===== src/rtl/regfile_scoreboard_if.sv =====
// Decode-side register-read, hazard, issue and write-back bundle.
// The decode stage is the master; the register file and scoreboard are the slave.
interface regfile_scoreboard_if;
  logic        reg1_read_i;
  logic [4:0]  reg1_addr_i;
  logic        reg2_read_i;
  logic [4:0]  reg2_addr_i;
  logic [31:0] reg1_data_o;
  logic [31:0] reg2_data_o;
  logic        stall_o;
  logic        issue_i;
  logic        issue_wreg_i;
  logic [4:0]  issue_wd_i;
  logic        wb_we_i;
  logic [4:0]  wb_addr_i;
  logic [31:0] wb_data_i;
  logic        busy_any_o;
  logic        err_o;

  modport master (
    output reg1_read_i, reg1_addr_i, reg2_read_i, reg2_addr_i,
           issue_i, issue_wreg_i, issue_wd_i, wb_we_i, wb_addr_i, wb_data_i,
    input  reg1_data_o, reg2_data_o, stall_o, busy_any_o, err_o
  );

  modport slave (
    input  reg1_read_i, reg1_addr_i, reg2_read_i, reg2_addr_i,
           issue_i, issue_wreg_i, issue_wd_i, wb_we_i, wb_addr_i, wb_data_i,
    output reg1_data_o, reg2_data_o, stall_o, busy_any_o, err_o
  );
endinterface


===== src/rtl/regfile_scoreboard.sv =====
// 32x32 register file with write bypass and a per-register pending-writer
// counter scoreboard that flags RAW hazards to decode.
module regfile_scoreboard #(
  parameter int PEND_W = 2
) (
  input logic               clk,
  input logic               rst,
  regfile_scoreboard_if.slave rf
);

  localparam logic [PEND_W-1:0] PEND_MAX = '1;
  localparam logic [PEND_W-1:0] PEND_ONE = PEND_W'(1);

  logic [31:0]       regs_q [32];
  logic [PEND_W-1:0] pend_q [32];
  logic [PEND_W-1:0] pend_d [32];
  logic              busy_any_q, busy_any_d;
  logic              err_q, err_d;
  logic              do_issue, do_wb;
  logic              haz1, haz2;

  assign do_issue = rf.issue_i && rf.issue_wreg_i && (rf.issue_wd_i != 5'd0);
  assign do_wb    = rf.wb_we_i && (rf.wb_addr_i != 5'd0);

  // NOTE: every variable gets a default at the top of always_comb so no path
  // leaves it unassigned, which would otherwise infer a latch.
  always_comb begin
    pend_d     = pend_q;
    err_d      = err_q;
    busy_any_d = 1'b0;
    // An issue and a retire on the same register cancel out.
    if (!(do_issue && do_wb && rf.issue_wd_i == rf.wb_addr_i)) begin
      if (do_issue) begin
        if (pend_q[rf.issue_wd_i] == PEND_MAX) err_d = 1'b1;
        else pend_d[rf.issue_wd_i] = pend_q[rf.issue_wd_i] + PEND_ONE;
      end
      if (do_wb) begin
        if (pend_q[rf.wb_addr_i] == '0) err_d = 1'b1;
        else pend_d[rf.wb_addr_i] = pend_q[rf.wb_addr_i] - PEND_ONE;
      end
    end
    for (int i = 0; i < 32; i++) begin
      busy_any_d = busy_any_d | (pend_d[i] != '0);
    end
  end

  // NOTE: reset is synchronous and clears the whole array, so the register
  // storage cannot map onto a RAM macro; this is intentional for a 32-entry file.
  always_ff @(posedge clk) begin
    if (rst) begin
      for (int i = 0; i < 32; i++) begin
        regs_q[i] <= '0;
        pend_q[i] <= '0;
      end
      busy_any_q <= 1'b0;
      err_q      <= 1'b0;
    end else begin
      if (do_wb) regs_q[rf.wb_addr_i] <= rf.wb_data_i;
      pend_q     <= pend_d;
      busy_any_q <= busy_any_d;
      err_q      <= err_d;
    end
  end

  always_comb begin
    rf.reg1_data_o = 32'd0;
    if (rf.reg1_read_i && rf.reg1_addr_i != 5'd0) begin
      if (rf.wb_we_i && rf.wb_addr_i == rf.reg1_addr_i) rf.reg1_data_o = rf.wb_data_i;
      else rf.reg1_data_o = regs_q[rf.reg1_addr_i];
    end
  end

  always_comb begin
    rf.reg2_data_o = 32'd0;
    if (rf.reg2_read_i && rf.reg2_addr_i != 5'd0) begin
      if (rf.wb_we_i && rf.wb_addr_i == rf.reg2_addr_i) rf.reg2_data_o = rf.wb_data_i;
      else rf.reg2_data_o = regs_q[rf.reg2_addr_i];
    end
  end

  // A single outstanding writer retiring this cycle is covered by the bypass.
  assign haz1 = rf.reg1_read_i && (rf.reg1_addr_i != 5'd0) && (pend_q[rf.reg1_addr_i] != '0)
             && !(rf.wb_we_i && rf.wb_addr_i == rf.reg1_addr_i && pend_q[rf.reg1_addr_i] == PEND_ONE);
  assign haz2 = rf.reg2_read_i && (rf.reg2_addr_i != 5'd0) && (pend_q[rf.reg2_addr_i] != '0)
             && !(rf.wb_we_i && rf.wb_addr_i == rf.reg2_addr_i && pend_q[rf.reg2_addr_i] == PEND_ONE);

  assign rf.stall_o    = haz1 | haz2;
  assign rf.busy_any_o = busy_any_q;
  assign rf.err_o      = err_q;

endmodule

===== src/flat_wrapper.sv =====
// flat-port wrapper written by rule: the top's interface ports become plain ports
module regfile_scoreboard_flat 
#(
  parameter int PEND_W = 2
)
  (clk, rst, rf_reg1_read_i, rf_reg1_addr_i, rf_reg2_read_i, rf_reg2_addr_i, rf_issue_i, rf_issue_wreg_i, rf_issue_wd_i, rf_wb_we_i, rf_wb_addr_i, rf_wb_data_i, rf_reg1_data_o, rf_reg2_data_o, rf_stall_o, rf_busy_any_o, rf_err_o);
  regfile_scoreboard_if rf_i ();
  input logic clk;
  input logic rst;
  input wire logic [$bits(rf_i.reg1_read_i)-1:0] rf_reg1_read_i;
  input wire logic [$bits(rf_i.reg1_addr_i)-1:0] rf_reg1_addr_i;
  input wire logic [$bits(rf_i.reg2_read_i)-1:0] rf_reg2_read_i;
  input wire logic [$bits(rf_i.reg2_addr_i)-1:0] rf_reg2_addr_i;
  input wire logic [$bits(rf_i.issue_i)-1:0] rf_issue_i;
  input wire logic [$bits(rf_i.issue_wreg_i)-1:0] rf_issue_wreg_i;
  input wire logic [$bits(rf_i.issue_wd_i)-1:0] rf_issue_wd_i;
  input wire logic [$bits(rf_i.wb_we_i)-1:0] rf_wb_we_i;
  input wire logic [$bits(rf_i.wb_addr_i)-1:0] rf_wb_addr_i;
  input wire logic [$bits(rf_i.wb_data_i)-1:0] rf_wb_data_i;
  output wire logic [$bits(rf_i.reg1_data_o)-1:0] rf_reg1_data_o;
  output wire logic [$bits(rf_i.reg2_data_o)-1:0] rf_reg2_data_o;
  output wire logic [$bits(rf_i.stall_o)-1:0] rf_stall_o;
  output wire logic [$bits(rf_i.busy_any_o)-1:0] rf_busy_any_o;
  output wire logic [$bits(rf_i.err_o)-1:0] rf_err_o;
  assign rf_i.reg1_read_i = rf_reg1_read_i;
  assign rf_i.reg1_addr_i = rf_reg1_addr_i;
  assign rf_i.reg2_read_i = rf_reg2_read_i;
  assign rf_i.reg2_addr_i = rf_reg2_addr_i;
  assign rf_i.issue_i = rf_issue_i;
  assign rf_i.issue_wreg_i = rf_issue_wreg_i;
  assign rf_i.issue_wd_i = rf_issue_wd_i;
  assign rf_i.wb_we_i = rf_wb_we_i;
  assign rf_i.wb_addr_i = rf_wb_addr_i;
  assign rf_i.wb_data_i = rf_wb_data_i;
  assign rf_reg1_data_o = rf_i.reg1_data_o;
  assign rf_reg2_data_o = rf_i.reg2_data_o;
  assign rf_stall_o = rf_i.stall_o;
  assign rf_busy_any_o = rf_i.busy_any_o;
  assign rf_err_o = rf_i.err_o;
  regfile_scoreboard #(.PEND_W(PEND_W)) u_core (.clk(clk), .rst(rst), .rf(rf_i));
endmodule

===== config.mk =====
export PLATFORM = ihp-sg13g2
export DESIGN_NAME = regfile_scoreboard_flat
export DESIGN_NICKNAME = d
export VERILOG_FILES = /design/src/rtl/regfile_scoreboard_if.sv /design/src/rtl/regfile_scoreboard.sv /design/src/flat_wrapper.sv
export SDC_FILE = /design/constraint.sdc
export NUM_CORES = 2
export LEC_CHECK = 0
export BUFFER_PORTS_ARGS = -buffer_cell sg13g2_buf_2
export CAP_MARGIN = 20
export CORE_ASPECT_RATIO = 0.75
export CORE_MARGIN = 25
export CORE_UTILIZATION = 41
export CTS_BUF_LIST = sg13g2_buf_2 sg13g2_buf_4 sg13g2_buf_8
export DETAILED_ROUTE_END_ITERATION = 12
export HOLD_SLACK_MARGIN = 0.03
export PLACE_DENSITY = 0.54
export SYNTH_ARGS = -nofsm -noshare
export SYNTH_HDL_FRONTEND = slang
export SYNTH_SLANG_ARGS = --single-unit

===== constraint.sdc =====
create_clock -name clk -period 7.4 [get_ports clk]
set_clock_uncertainty 0.15 [all_clocks]
set_input_delay 0.37 -clock clk [delete_from_list [all_inputs] [get_ports clk]]
set_output_delay 0.37 -clock clk [all_outputs]
set_load 0.02 [all_outputs]

=== Word level (Yosys, flattened, before mapping) ===
Memories as Yosys holds them, arrays and structs flattened.
Index checks and enable logic that the tools add are counted.

* Equal/unequal tests: 6
* $add $sub $neg: 2
* Reduce and logical (&&, ||, !) cells: 59
* Magnitude comparators: 6
* Muxes and demuxes: 40
* Bitwise gates (word level): 36

{| class="wikitable"
|+ Operator list
! operator !! number
|-
| $mux 64 || 6
|-
| $mux 32 || 5
|-
| $bwmux 64 || 2
|-
| $reduce_bool 2->1 || 34
|-
| $bmux 2 s5 || 4
|-
| $or 1x1->1 || 32
|-
| $reduce_or 32->1 || 1
|-
| $ge 6x6->1 const B || 4
|-
| $not 5->6 || 4
|-
| $demux 2 s5 || 2
|-
| $mux 2 || 10
|-
| $reduce_bool 5->1 || 4
|-
| $logic_and 1x1->1 || 17
|-
| $eq 5x5->1 || 3
|-
| $lt 6x1->1 const B || 2
|-
| $mux 1 || 10
|-
| $mux 5 || 1
|-
| $eq 2x1->1 const B || 2
|-
| $add 2x1->2 const B || 1
|-
| $eq 2x2->1 const B || 1
|-
| $logic_not 1->1 || 2
|-
| $logic_not 2->1 || 1
|-
| $sub 2x1->2 const B || 1
|}

* Input port bits: 59
* Output and inout port bits: 67
* Logic and storage cells: 184
* Memories kept: 1
* Register bits after elaboration: 66
* Bits in writable memories: 1024

{| class="wikitable"
|+ Memories
! name !! depth !! width !! rd ports !! clocked after memory_dff !! wr ports !! RTL line !! source
|-
| u_core.regs_q || 32 || 32 || 2 || 0 || 32 || regfile_scoreboard.sv:14 || <nowiki>logic [31:0] regs_q [32];</nowiki>
|}

=== Depth between registers and ports, before layout ===
* Depth in word-level cells: 45
* Gate-level depth with buffers: 20
* Depth with buffers taken out: 12

=== Worst setup path after synthesis ===
OpenSTA, ideal clock, no wires.

* Path type: input to register
* Start: input port rf_wb_addr_i[3]
* End: register u_core.busy_any_q (netlist: u_core.rf.busy_any_o)
* Stages on the path: 19
* Slack: 4.816 ns
* Data required time: 7.124 ns
* Arrival: 2.308 ns
* Library setup time: 0.126 ns
* Path buffers: 7
* Cell sequence: buf_8 > nor2b_2 > buf_4 > and2_1 > buf_4 > a221oi_1 > a22oi_1 > buf_2 > or4_1 > buf_8 > buf_16 > nand3_1 > buf_4 > mux2_1 > mux2_1 > nor4_1 > nand4_1 > nor4_1 > a21oi_1

* Longest elaborated chain between the ends: 41
* Elaborated cells on any way between the ends: 83
* Classes of those cells: add/sub: 1; order compare: 2; eq/ne: 1; mux: 9; bitwise: 32; reduce/logical: 38

{| class="wikitable"
|+ RTL lines
! element !! RTL line !! source
|-
| from (decl) || flat_wrapper.sv:18 || <nowiki>input wire logic [$bits(rf_i.wb_addr_i)-1:0] rf_wb_addr_i;</nowiki>
|-
| $not 5->6 (not written as such) || regfile_scoreboard.sv:38, regfile_scoreboard.sv:39 ||
|-
| $bmux 2 s5, or another cell as far along || regfile_scoreboard.sv:38, regfile_scoreboard.sv:39 ||
|-
| $mux 2 (not written as such) or $logic_and 1x1->1 (tied branches) || regfile_scoreboard.sv:38, regfile_scoreboard.sv:39 ||
|-
| $mux 2, on equally long branches || regfile_scoreboard.sv:38, regfile_scoreboard.sv:39 ||
|-
| $sub 2x1->2 or $demux 2 s5 (tied branches) || regfile_scoreboard.sv:39 || <nowiki>else pend_d[rf.wb_addr_i] = pend_q[rf.wb_addr_i] - PEND_ONE;</nowiki>
|-
| $bwmux 64 || regfile_scoreboard.sv:39 ||
|-
| $mux 64 || regfile_scoreboard.sv:38 || <nowiki>if (pend_q[rf.wb_addr_i] == '0) err_d = 1'b1;</nowiki>
|-
| $mux 64 || regfile_scoreboard.sv:37 || <nowiki>if (do_wb) begin</nowiki>
|-
| $mux 64 * || regfile_scoreboard.sv:32 || <nowiki>if (!(do_issue && do_wb && rf.issue_wd_i == rf.wb_addr_i)) begin</nowiki>
|-
| $reduce_bool 2->1 || regfile_scoreboard.sv:43 || <nowiki>busy_any_d = busy_any_d | (pend_d[i] != '0);</nowiki>
|-
| $or 1x1->1 (30 in a row) || regfile_scoreboard.sv:43 ||
|-
| $or 1x1->1 * || regfile_scoreboard.sv:43 ||
|-
| to (signal assigned) || regfile_scoreboard.sv:60 || <nowiki>busy_any_q <= busy_any_d;</nowiki>
|-
| to (decl) || regfile_scoreboard.sv:17 || <nowiki>logic busy_any_q, busy_any_d;</nowiki>
|}

Every way passes the cells marked *; elsewhere a longest branch is shown, timed or not. The select of a mux whose other input is x is not followed.
A chain may end at the register's enable or synchronous reset.

=== Worst setup path in the final report ===
* Start: input port rf_reg2_addr_i[2]
* End: output port rf_reg2_data_o[19]

* Longest elaborated chain between the ends: 4
* Elaborated cells on any way between the ends: 7
* Classes of those cells: eq/ne: 1; mux: 2; reduce/logical: 3; memory: 1

{| class="wikitable"
|+ RTL lines
! element !! RTL line !! source
|-
| from (decl) || flat_wrapper.sv:13 || <nowiki>input wire logic [$bits(rf_i.reg2_addr_i)-1:0] rf_reg2_addr_i;</nowiki>
|-
| parallel branches: the longest is 3 deep, another holds $mem_v2 32x32 || -- ||
|-
| $mux 32 * || regfile_scoreboard.sv:75 || <nowiki>if (rf.reg2_read_i && rf.reg2_addr_i != 5'd0) begin</nowiki>
|-
| to (decl) || flat_wrapper.sv:21 || <nowiki>output wire logic [$bits(rf_i.reg2_data_o)-1:0] rf_reg2_data_o;</nowiki>
|}

Every way passes the cells marked *.

==> results.yml <==
power:
  power.density_nw_per_um2: 93.2
  p_leak_uw: 10.3
  ir_drop_uv: 8740
clock_tree:
  postCtsSetupBuffers: 0
  cts-buffers-inserted: 183
  cts.clk_slew.worst_paths_ns: 0.03
  clockBufferDepth: 4
  root_buffer: "buf_8"
  htreeDepth: 5
  tritoncts: "built"
  insertion_delay_ns: 0.51
  clock_sinks: 1056
critical_path:
  path_cells: "buf_2 -> buf_1 -> buf_1 -> buf_1 -> buf_1 -> buf_1 -> buf_1 -> mux4_1 -> mux4_1 -> nand2b_1 -> o21ai_1 -> nor2_1 -> a21oi_1 -> nor2_1 -> buf_2"
  crit_type: "input port to output port"
  path_buf_inv: 8
  critPathTopFamily: "buffers and inverters"
  critPathMaxStageDelay_ns: 0.42
  crit_fanout: 8
  startpoint_type: "input port"
  arrival_ns: 3.66
  slowest_stage: "buf_1"
  ff2ff_setup_slack_ns: 3.92
  cp_common_cell: "buf_1"
  required_ns: 6.88
  end_kind: "output port"
run_status:
  violations: "fanout limit"
  outcome: "finished, violations left"
cells_and_area:
  final_common_cell: "nand2_1"
  multi_input_area_um2: 59600
  design_area_um2: 133000
  area_growth_pct: 11.4
  nNetsFinal: 8414
  post-route-util: 0.459
  layout-drive-gt1-share: 0.0401
  nFillCells: 17100
  seqCellArea_um2: 51700
  final_cell_mix: "nand2_1 (2073), o21ai_1 (1057), dfrbpq_1 (1056), tiehi (1056), buf_1 (953)"
  antennaDiodeCount: 0
grt:
  antenna_found_initial: 1
  grt_pass1_wl_mm: 456
  grt_max_degree: 17
  grt_pass1_vias: 55400
  grt_usage: 0.115
  overflow: 0
timing:
  slew_headroom: 0.595
  max_freq_mhz: 240
  drv_slew: 0
  timing.setup.tns_ns: 0
  drv_fanout: 1
  final-hold-violation-count: 0
  fin_ws_ns: 3.22
  fin_crit_sh: 0.564
  rsz0062_at_grt: "false"
  tightest_slew_ns: 1.01
  setup_viol: 0
  min_period_ns: 4.18
flow_run:
  maxCapViolCount: 0
synth:
  synth_warnings: 1
  synth.area.mux_share: 0.217
  synth_top_area_cell: "dfrbpq_1"
  netlist.area_leader.share: 0.435
  ys_ff_latch: 1056
  yosysSeqAreaShare: 0.435
  synth_xor_area_frac: 0.00195
  yosys.area_share.simple: 0.173
  synth_compound_area_frac: 0.109
  synthTopCellsByArea: "dfrbpq_1 (43%), mux4_1 (18%), nand2_1 (13%)"
  syn_area_um2: 119000
  syn-instance-count: 6877
  synth_cell_types: 40
  synth_comb_area_leader: "multiplexers"
  avgSynthCellArea_um2: 17.3
routing:
  routed_wirelength_mm: 319
  dr_wl_metal3_mm: 157
  drt-metal2-wl_mm: 147
  num_vias: 54900
  ant_nets: 0
  first_pass_iters: 5
  drc: 0
  drtIter0Drc: 3547
  routed_via_density: 6.56
  wire_per_inst_um: 38.2
  dr_wl_metal4_mm: 12.2
place:
  place_hpwl_mm: 250
  port_buffers: 125
  dpl_worst_slack_ns: 3.17
  placed_cell_area_um2: 127000
  routabilityCongestion: 0.601
die:
  die_w_um: 672
  fp.dieArea_um2: 347000
  fp.coreArea_um2: 289000
  die_y_um: 516
  rows: 123
  initial_core_util: 0.412
  nWellTaps: 0
  io-pin-count: 126
worst_hold_path:
  hold_path.class: "register to register"
## metrics by stage
stage               total power (uW)  cells  hold slack, ns
floorplan                       8650   7932           0.130
detailed placement              8890   8139           0.137
global placement                8890   8139           0.130
CTS                            12400   8364          0.0450
global route                   12700   8364          0.0442
finish                         12400   8364           0.145
## state kept, by name (all words and copies together) (netlist names)
signal                cells
u_core.pend_q            62
u_core.regs_q           992
u_core.rf.busy_any_o      1
u_core.rf.err_o           1
## logic make-up after synthesis
family                 Yosys count
multiplexers                   798
XOR/XNOR                        16
flip-flops                    1056
other                            1
buffers and inverters          951
AO/OA/AOI/OAI                 1357
AND/OR/NAND/NOR               2698
## report_power, final
| group | total, uW | switching [uW] | internal (uW) |
|---|---|---|---|
| clock | 3520 | 1610 | 1900 |
| sequential | 7800 | 29.9 | 7770 |
| combinational | 1040 | 556 | 483 |
| total | 12400 | 2190 | 10200 |
## routing by layer
| layer | global-route usage | vias up | share of wire |
|---|---|---|---|
| Metal3 | 0.208 | 1637 | 0.49 |
| Metal2 | 0.250 | 25900 | 0.46 |
| Metal5 | 0.00294 | - | 0.0098 |
| Metal4 | 0.00307 | 156 | 0.038 |
| Metal1 | - | 27200 | - |
## cell usage after synthesis, drive strengths merged
cell    count
nor4       23
nand2b     57
inv        79
dfrbpq   1056
and3       12
a22oi      54
or3         3
nand3b      7
nor3       66
or2         4
nand3      53
buf       872
nor2b      37
a221oi     85
nand2    2074
xnor2       7
mux4      570
mux2      228
a21oi     146
nor2      271
o21ai    1057
and2       52
xor2        9
or4         9
nand4      18
tiehi       1
a21o       15
and4       12
## path summary, 6_finish.rpt
| check | startpoint | to | cells after the start |
|---|---|---|---|
| setup / recovery | rf_reg2_addr_i[2] | rf_reg2_data_o[19] | 15 |
| hold / removal | u_core.rf.err_o | u_core.rf.err_o | 2 |
| setup reg to reg | u_core.pend_q[38] | u_core.rf.busy_any_o | 13 |
| hold reg to reg | u_core.rf.err_o | u_core.rf.err_o | 2 |
## final cells by class
class | count | area share
clock buffer | 190 | 0.0338
clock inverter | 4 | 0.000315
inverter | 79 | 0.00326
multi-input combinational | 4869 | 0.450
sequential | 1056 | 0.390
tie | 1056 | 0.0578
timing repair buffer | 1110 | 0.0646
## timing repair
action,in CTS,in global routing
endpoints found under the hold margin,150,0
hold buffers,31,0
resized for setup,0,0
## worst register-to-register path: stages (launching register included)
cell      delay, ns
dfrbpq_1       0.30
mux4_1         0.23
mux2_2         0.16
a221oi_1       0.18
nand4_1        0.45
nand2_2        0.29
buf_1          0.27
a22oi_1        0.15
a221oi_1       0.29
inv_1          0.08
nor3_1         0.23
nand4_1        0.24
nor4_2         0.23
a21oi_1        0.11
(Power assumes the default switching activity.)
